**src/rtl/hazard_unit.sv**
```systemverilog
// Hazard control for the five-stage integer pipeline: load-use stall, E-stage
// operand forwarding, redirect flush, and two saturating event counters.
module hazard_unit #(
   parameter int CNT_W = 32
) (
   input  logic             clk,
   input  logic             rst_n,
   input  logic [4:0]       rs1D,
   input  logic [4:0]       rs2D,
   input  logic [4:0]       rs1E,
   input  logic [4:0]       rs2E,
   input  logic [4:0]       rdE,
   input  logic             memreadE,
   input  logic [4:0]       rdM,
   input  logic             regwriteM,
   input  logic [4:0]       rdW,
   input  logic             regwriteW,
   input  logic             pcsrcE,
   output logic             stallF,
   output logic             stallD,
   output logic             flushD,
   output logic             flushE,
   output logic [1:0]       forwardAE,
   output logic [1:0]       forwardBE,
   output logic [CNT_W-1:0] stall_cnt,
   output logic [CNT_W-1:0] flush_cnt
);

   typedef enum logic [1:0] {
      FWD_RF = 2'b00,
      FWD_W  = 2'b01,
      FWD_M  = 2'b10
   } fwdSel_e;

   logic             lwStall;
   logic [CNT_W-1:0] stallCntQ;
   logic [CNT_W-1:0] flushCntQ;

   // The closer stage (M) holds the newer value of a register, so it wins over W.
   function automatic fwdSel_e pickFwd(
      input logic [4:0] rs,
      input logic [4:0] rdMem,
      input logic       wrMem,
      input logic [4:0] rdWb,
      input logic       wrWb
   );
      fwdSel_e sel;
      sel = FWD_RF;
      if (rs != 5'd0 && wrMem && rs == rdMem) begin
         sel = FWD_M;
      end else if (rs != 5'd0 && wrWb && rs == rdWb) begin
         sel = FWD_W;
      end
      return sel;
   endfunction

   // NOTE: every signal driven from always_comb gets a default first so no path
   // leaves it unassigned and no latch is inferred.
   always_comb begin
      lwStall   = 1'b0;
      stallF    = 1'b0;
      stallD    = 1'b0;
      flushD    = 1'b0;
      flushE    = 1'b0;
      forwardAE = FWD_RF;
      forwardBE = FWD_RF;

      lwStall = memreadE && (rdE != 5'd0) && ((rs1D == rdE) || (rs2D == rdE));

      // A redirect discards the stalled instruction anyway, so it overrides the stall.
      stallF = lwStall && !pcsrcE;
      stallD = lwStall && !pcsrcE;
      flushD = pcsrcE;
      flushE = lwStall || pcsrcE;

      forwardAE = pickFwd(rs1E, rdM, regwriteM, rdW, regwriteW);
      forwardBE = pickFwd(rs2E, rdM, regwriteM, rdW, regwriteW);
   end

   // NOTE: state registers use non-blocking assignments so every flop samples
   // the pre-edge values regardless of block ordering.
   always_ff @(posedge clk or negedge rst_n) begin
      if (!rst_n) begin
         stallCntQ <= '0;
      end else if (stallD && stallCntQ != '1) begin
         stallCntQ <= stallCntQ + CNT_W'(1);
      end
   end

   always_ff @(posedge clk or negedge rst_n) begin
      if (!rst_n) begin
         flushCntQ <= '0;
      end else if (flushD && flushCntQ != '1) begin
         flushCntQ <= flushCntQ + CNT_W'(1);
      end
   end

   assign stall_cnt = stallCntQ;
   assign flush_cnt = flushCntQ;

endmodule

```
**config.mk**
```make
export PLATFORM = ihp-sg13g2
export DESIGN_NAME = hazard_unit
export DESIGN_NICKNAME = d
export VERILOG_FILES = /design/src/rtl/hazard_unit.sv
export SDC_FILE = /design/constraint.sdc
export NUM_CORES = 1
export LEC_CHECK = 0
export ABC_AREA = 1
export BUFFER_PORTS_ARGS = -buffer_cell sg13g2_buf_2
export CAP_MARGIN = 20
export CORE_MARGIN = 20
export CORE_UTILIZATION = 24
export DETAILED_ROUTE_END_ITERATION = 16
export PLACE_DENSITY = 0.43
export REMOVE_ABC_BUFFERS = 1
export SYNTH_ARGS = -nofsm -noshare
export SYNTH_HDL_FRONTEND = slang
export SYNTH_SLANG_ARGS = --single-unit
```
**constraint.sdc**
```tcl
create_clock -name clk -period 3.42 [get_ports clk]
set_input_delay 0.342 -clock clk [delete_from_list [all_inputs] [get_ports clk]]
set_output_delay 0.342 -clock clk [all_outputs]
set_load 0.01 [all_outputs]
```
### Word-level counts from Yosys, hierarchy flattened

Index checks and enable logic that the tools add are counted.

* flip-flop bits (word level): 64
* input bits: 41
* output and inout bits: 72
* word-level logic and storage cells: 35

* $add $sub $neg: 2
* equality and inequality tests: 8
* mux-type cells: 4
* reduce and logical (&&, ||, !) cells: 19

Operators by type and width (number)
* 32-bit by 1-bit adder with 32-bit output (second input constant): 2
* 32-bit != test (second input constant): 2
* 5-bit equality test: 6
* 5-bit nonzero test: 3
* 1-bit logical AND: 13
* 2-bit two-way mux: 2
* 1-bit logical OR: 2
* 1-bit two-way mux: 2
* 1-bit zero test: 1

### Depth between registers and ports, before layout

Gate-level depths: netlist (run 1).

* depth in word-level cells: 5
* depth in mapped cells: 23
* gate-level depth less buffers: 21

### Worst setup path after synthesis (run 1)

OpenSTA, ideal clock, no wires.

* path kind: register to register
* start: register flushCntQ[0], in the netlist flush_cnt[0]
* end: register flushCntQ[29], in the netlist flush_cnt[29]
* setup time: 0.127 ns
* arrival time: 2.445 ns
* data required time: 3.293 ns
* path slack: 0.847 ns
* cell stages (with the launch flop): 24
* buffers on the path: 3
* clock period less this slack: 2.573 ns
* cell sequence: dfrbpq_1 nand2_1 nor2_2 nand2_1 nor2_1 nand2_2 nor2b_1 nand2_1 nor2_2 nand3_1 nor2_2 nand2_1 nor3_2 nand4_1 nor3_2 nand4_1 nor3_2 nand3_1 buf_2 nand2_2 buf_8 buf_8 nand2_1 o21ai_1

* word-level cells in the longest chain between the ends: 2
* elaborated cells on any way between the ends: 3
* those cells by class: add/sub: 1; eq/ne: 1; reduce/logical: 1

RTL lines
* start: declaration: RTL line 37 `logic [CNT_W-1:0] flushCntQ;`
* start signal: assignment: RTL line 94 `flushCntQ <= flushCntQ + CNT_W'(1);`
* branches (longest 2 deep; another with 32-bit by 1-bit adder with 32-bit output)

Parallel ways; which one is timed is not known.
A chain may end at the register's enable or synchronous reset.

### Worst setup path in the final report (run 1)

* start: register flushCntQ[0], in the netlist flush_cnt[0]
* end: register flushCntQ[26], in the netlist flush_cnt[26]

The elaborated chain is that of the path after synthesis.

==> results of run 1 <==
-- synthesized netlist by cell type --
library cell,number,share of area [%]
nand2_1,87,8.9
dfrbpq_1,64,44
o21ai_1,60,7.7
xnor2_1,55,11
inv_1,48,3.7
nand3_1,22,2.8
xor2_1,15,3.1
nor2_1,12,1.2
nand4_1,11,1.7
nand2b_1,9,1.2
nor3_2,9,2.1
buf_8,8,2.7
nand2_2,8,1.2
nor2b_1,5,0.64
nor3_1,5,0.64
a22oi_1,4,0.61
and2_1,4,0.51
buf_1,4,0.41
buf_16,4,2.6
a21oi_1,3,0.38
and3_1,3,0.54
nor2_2,3,0.46
nor4_1,3,0.46
a221oi_1,2,0.41
a21o_1,1,0.18
a21oi_2,1,0.20
buf_2,1,0.13
inv_2,1,0.10
or2_1,1,0.13
-- cell type report --
type / count / area share, %
timing repair buffer: 154 / 15.2
multi-input combinational: 323 / 37.4
inverter: 49 / 3.06
sequential: 64 / 35.8
clock buffer: 17 / 8.55
-- metal layers --
layer	part of all wire, %	track usage (%)	vias to the layer above
Metal1	-	-	1829
Metal2	55	11.6	1499
Metal3	44	7.61	24
Metal4	0.60	0	0
Metal5	0	0	-
-- power groups by stage --
stage	combinational (uW)	clock, uW	sequential, uW
final	193	972	1120
after global routing	217	1020	1130
after CTS	197	988	1120
after detailed placement	196	0	1130
after global placement	195	0	1130
after floorplan	84.6	0	1140
-- through the flow --
step	cell area [sq um]	setup slack, ns	total power, uW	TNS [ns]	hold slack [ns]
after floorplan	6680	0.585	1220	0	0.295
after global placement	7930	0.129	1330	0	0.289
after detailed placement	7930	0.0903	1330	0	0.292
after CTS	8680	0.0610	2310	0	0.281
after global routing	8770	-0.0260	2370	-0.0439	0.284
final	8770	0.364	2290	0	0.294
-- what timing repair did --
action / 4_1_cts / 5_1_grt
endpoints found under the setup margin: 0 / 28
setup buffers: 0 / 10
hold buffers: 0 / 0
resized for setup: 0 / 6
-- worst min path at each step --
stage / endpoint / slack (ns) / depth (start not counted)
6_report: flush_cnt[7]$_DFFE_PN0P_ / 0.29 / 1
2_1_floorplan: flush_cnt[12]$_DFFE_PN0P_ / 0.30 / 1
5_1_grt: stall_cnt[4]$_DFFE_PN0P_ / 0.28 / 1
3_5_place_dp: flush_cnt[7]$_DFFE_PN0P_ / 0.29 / 1
4_1_cts: stall_cnt[3]$_DFFE_PN0P_ / 0.28 / 1
3_3_place_gp: flush_cnt[7]$_DFFE_PN0P_ / 0.29 / 1
-- cells by family (layout without fill, tap and decap cells) --
logic type	after synthesis	in the layout
flops	64	64
buf+inv	66	220
simple gates	182	182
xor+xnor	70	70
compound gates	71	71
-- registers in the layout, summed over array words and instances, names as in the netlist --
register	flops
flush_cnt	32
stall_cnt	32
==> run summary, run 1 <==
Status: complete, but fails checks
Failing checks: fanout limit
Final nets: 650
Worst-Skew Late Latency: 0.29 ns
Gate power share: 8.4%
First-pass GRT wire length: 23700 um
Worst setup path endpoint: flush_cnt[26]$_DFFE_PN0P_
Routed WL per cell: 25.6 um
Routed length on Metal4: 94 um
Number of I/O pins: 113
Clock Power Share: 42.5%
Final setup viols: 0
CTS tree: done
Die height: 212 um
Yosys reg bits: 64
Filler cells: 1930
Worst-path maximum fanout: 8
Min-delay src: flush_cnt[7]$_DFFE_PN0P_
Post-synthesis instance total: 453
Slowest cell on crit path: nand4_1
1st-iter DRT viols: 147
Width of the die: 212 um
Tap cells: 0
Min Tclk post-route: 3.06 ns
Register area: 3140 sq um
CTS root buffer: buf_8
Total of max-cap violations: 0
Largest family of logic cells by synthesized area: simple AND/OR/NAND/NOR gates
Syn avg cell area: 15.7 sq um
Vias in the first global route: 3407
Worst path bufs/invs: 3
GRT Total Usage: 4.69%
Delay-heaviest family, CP: simple AND/OR/NAND/NOR gates
Reg2reg start: flush_cnt[0]$_DFFE_PN0P_
Final slew viol count: 0
Largest net degree at the start of global routing: 17
Metal3 wire length: 6900 um
Post-synthesis compound-gate area fraction: 9.46%
Tcrit/Tclk final: 89.4%
Setup Skew: 0.00358 ns
Bufs on Longest Clock Path: 2
Starting density of the core: 24.9%
Mapped Area: 7090 sq um
Crit-path most repeated cell: nand2_1
Achievable Freq: 327 MHz
Power density over the cells: 261 nW/um^2
I/O Buffers: 112
Mux contribution to synthesized area: 0%
Routed WL: 15600 um
VDD IR max: 7080 uV
Metal2 Wirelength: 8570 um
Reg2reg setup slack: 0.36 ns
Number of diodes: 0
Commonest non-fill, non-tap cell in the layout: buf_2
Antenna viol nets, final: 0
Vias after detailed routing: 3352
DP HPWL: 12600 um
Hold Crit Class: flop to flop
Xor-xnor portion of the synthesized cell area: 14.3%
Layout Utilization: 30.8%
Arr. time, crit path: 3.22 ns
Crit. Startpoint: flush_cnt[0]$_DFFE_PN0P_
Clock sinks: 64
Simple-gate share of the synthesized area: 22.5%
Crit path cell chain: nand2_1 -> nor2_2 -> nand2_1 -> nor2_1 -> nand2_2 -> nor2b_1 -> nand2_1 -> nor2_2 -> nand3_1 -> nor2_2 -> nand2_1 -> nor3_2 -> nand4_1 -> buf_2 -> nor3_2 -> nand4_1 -> nor3_2 -> nand3_1 -> nand2_2 -> buf_2 -> buf_2 -> nand2_1 -> o21ai_1
FF-to-FF End: flush_cnt[26]$_DFFE_PN0P_
Flop pwr share: 49.1%
Reg clk slew, reported paths: 0.03 ns
CP startpoint kind: flop
DR pass1 iterations: 4
Switching share of total power: 17.9%
Num CTS Buffers: 17
Most frequent cells in the layout: buf_2 (120), nand2_1 (87), dfrbpq_1 (64), o21ai_1 (60), xnor2_1 (55)
Die ar.: 44900 sq um
R2R cell count: 23
Max-fanout violation count: 1
Worst Tran Pin Value: 0.272 ns
Sw Pwr: 410 uW
Drt via density: 5.52
Multi-input logic area: 3280 sq um
Grt ovf: 0
H-tree Lvls: 4
Yosys warnings: 1
Initial antenna violation count: 0
LEAKAGE: 1.27 uW
Crit. End Element: flop
Syn-to-layout area delta: 23.6%
DP Cell Count: 580
Seq/Total Area, Yosys: 44.2%
Cell variety after synth: 29
Crit Path Class: flop to flop
Largest stage delay on the critical path: 0.23 ns
Internal Power: 1880 uW
Core footprint: 28500 sq um
DRC Markers: 0
Routability-driven placement congestion ratio: 0.580
WP depth: 23
Final Non-Filler Cells: 607
Required @ worst endpoint: 3.58 ns
Final hold violations: 0
Share of cells above drive strength 1: 26.2%
Worst slew margin: 89.2%
Row Count: 44
Power figures use the tool's default switching activity.
==> inputs of run 2 (changes only) <==
--- a/config.mk
+++ b/config.mk
@@ -10,6 +10,7 @@
 export CAP_MARGIN = 20
 export CORE_MARGIN = 20
 export CORE_UTILIZATION = 24
+export CTS_BUF_LIST = sg13g2_buf_4
 export DETAILED_ROUTE_END_ITERATION = 16
 export PLACE_DENSITY = 0.43
 export REMOVE_ABC_BUFFERS = 1
==> run summary, run 2 (synthesis gave the netlist of run 1 again) <==
Routed WL per cell: 25.6 um (unchanged)
1st-iter DRT viols: 131 (-11%)
Status: complete, but fails checks
Crit Path Class: flop to flop
GRT Total Usage: 4.71% (+0.013 points)
Num CTS Buffers: 17 (unchanged)
Width of the die: 212 um (unchanged)
Tap cells: 0 (unchanged)
Starting density of the core: 24.9% (unchanged)
DP HPWL: 12600 um (unchanged)
CP startpoint kind: flop
Max-fanout violation count: 1 (unchanged)
Power density over the cells: 203 nW/um^2 (-22%)
Vias after detailed routing: 3361 (+0.27%)
Number of I/O pins: 113 (unchanged)
Die height: 212 um (unchanged)
Reg clk slew, reported paths: 0.05 ns (+0.02 ns)
Final slew viol count: 0 (unchanged)
LEAKAGE: 1.29 uW (+1.2%)
Number of diodes: 0 (unchanged)
Arr. time, crit path: 3.22 ns (about the same)
Total of max-cap violations: 0 (unchanged)
Final setup viols: 0 (unchanged)
Final nets: 650 (unchanged)
Hold Crit Class: primary input to asynchronous set/reset pin
Antenna viol nets, final: 0 (unchanged)
Reg2reg setup slack: 0.37 ns (about the same)
Most frequent cells in the layout: buf_2 (120), nand2_1 (87), dfrbpq_1 (64), o21ai_1 (60), xnor2_1 (55)
Drt via density: 5.54 (+0.27%)
First-pass GRT wire length: 23600 um (about the same)
Dpl ws: 0.0903 ns (unchanged)
Worst Tran Pin Value: 0.271 ns (-0.00127 ns)
Final Non-Filler Cells: 607 (unchanged)
Grt ovf: 0 (unchanged)
Tcrit/Tclk final: 89.1% (-0.23 points)
DP Cell Count: 580 (unchanged)
Crit. Startpoint: flush_cnt[0]$_DFFE_PN0P_
Required @ worst endpoint: 3.59 ns (about the same)
Achievable Freq: 328 MHz (+0.25%)
Min Hold Slack: 0.298 ns (+0.00356 ns)
Initial antenna violation count: 0 (unchanged)
Worst slew margin: 89.2% (about the same)
Worst-Skew Late Latency: 0.29 ns (about the same)
Die ar.: 44900 sq um (unchanged)
Min Tclk post-route: 3.05 ns (-0.00772 ns)
Setup Skew: 0.00883 ns (+0.00525 ns)
Failing checks: fanout limit
Final hold violations: 0 (unchanged)
Commonest non-fill, non-tap cell in the layout: buf_2
Tot Pwr: 1680 uW (-27%)
Hold-fix buffers, CTS: 0 (unchanged)
Crit. End Element: flop
Syn-to-layout area delta: 16.6%
H-tree Lvls: 4 (unchanged)
VDD IR max: 2740 uV (-61%)
Core footprint: 28500 sq um (unchanged)
CTS root buffer: buf_4
DRC Markers: 0 (unchanged)
Routed WL: 15600 um (unchanged)
Share of cells above drive strength 1: 26.2% (unchanged)
Routability-driven placement congestion ratio: 0.580 (unchanged)
Filler cells: 1962 (+1.7%)
Worst-path maximum fanout: 6 (-2)
CTS tree: done
DR pass1 iterations: 4 (unchanged)
Setup slack after layout: 0.372 ns (+0.00772 ns)
Bufs on Longest Clock Path: 2 (unchanged)
Row Count: 44 (unchanged)
R2R cell count: 23 (unchanged)
I/O Buffers: 112 (unchanged)
Vias in the first global route: 3410 (+0.088%)
Reg2reg start: flush_cnt[0]$_DFFE_PN0P_
Clock sinks: 64 (unchanged)
Largest net degree at the start of global routing: 17 (unchanged)
FF-to-FF End: flush_cnt[30]$_DFFE_PN0P_
[run 2: worst max-delay path, cell delays in order, from the launching register on]
cell	delay (ns)
dfrbpq_1	0.23
nand2_1	0.11
nor2_2	0.10
nand2_1	0.09
nor2_1	0.12
nand2_2	0.07
nor2b_1	0.09
nand2_1	0.12
nor2_2	0.09
nand3_1	0.16
nor2_2	0.10
nand2_1	0.12
nor3_2	0.14
nand4_1	0.14
buf_2	0.12
nor3_2	0.14
nand4_1	0.23
nor3_2	0.18
nand3_1	0.13
nand2_2	0.08
buf_2	0.12
buf_1	0.13
nand2b_1	0.09
nand2_1	0.04
[run 2: worst max-delay path by stage]
stage | end | cells after the start
finish | flush_cnt[30]$_DFFE_PN0P_ | 23
CTS | flush_cnt[20]$_DFFE_PN0P_ | 22
global placement | flush_cnt[26]$_DFFE_PN0P_ | 22
floorplan | flush_cnt[30]$_DFFE_PN0P_ | 20
detailed placement | flush_cnt[20]$_DFFE_PN0P_ | 22
global route | flush_cnt[21]$_DFFE_PN0P_ | 23
[run 2: per-stage QoR]
| step | util (%) | setup TNS [ns] | area [sq um] |
|---|---|---|---|
| floorplan | - | 0 | 6680 |
| global placement | 27.8 | 0 | 7930 |
| detailed placement | 27.8 | 0 | 7930 |
| CTS | 28.7 | 0 | 8180 |
| global route | 29.0 | -0.0648 | 8270 |
| finish | 29.0 | 0 | 8270 |
[run 2: repair_timing]
item	CTS	global route
setup buffers	0	10
gates resized for setup	0	6
endpoints found under the setup margin	0	30
[run 2: power by group]
part | switching, uW | internal (uW)
Combinational | 100 | 92.3
Sequential | 36.6 | 1080
Clock | 183 | 180
[run 2: layout make-up]
| cell class | count | area (sq um) | share of cell area [%] |
|---|---|---|---|
| clock buffer | 17 | 247 | 2.99 |
| inverter | 49 | 269 | 3.25 |
| multi-input combinational | 323 | 3280 | 39.7 |
| sequential | 64 | 3140 | 37.9 |
| timing repair buffer | 154 | 1340 | 16.2 |
[run 2: layer usage]
metal	routed length, um	global-route usage [%]	up-vias	part of all wire (%)
Metal5	0	0	-	0
Metal4	92	0	0	0.59
Metal3	6950	7.63	24	45
Metal2	8520	11.6	1509	55
Metal1	-	-	1828	-
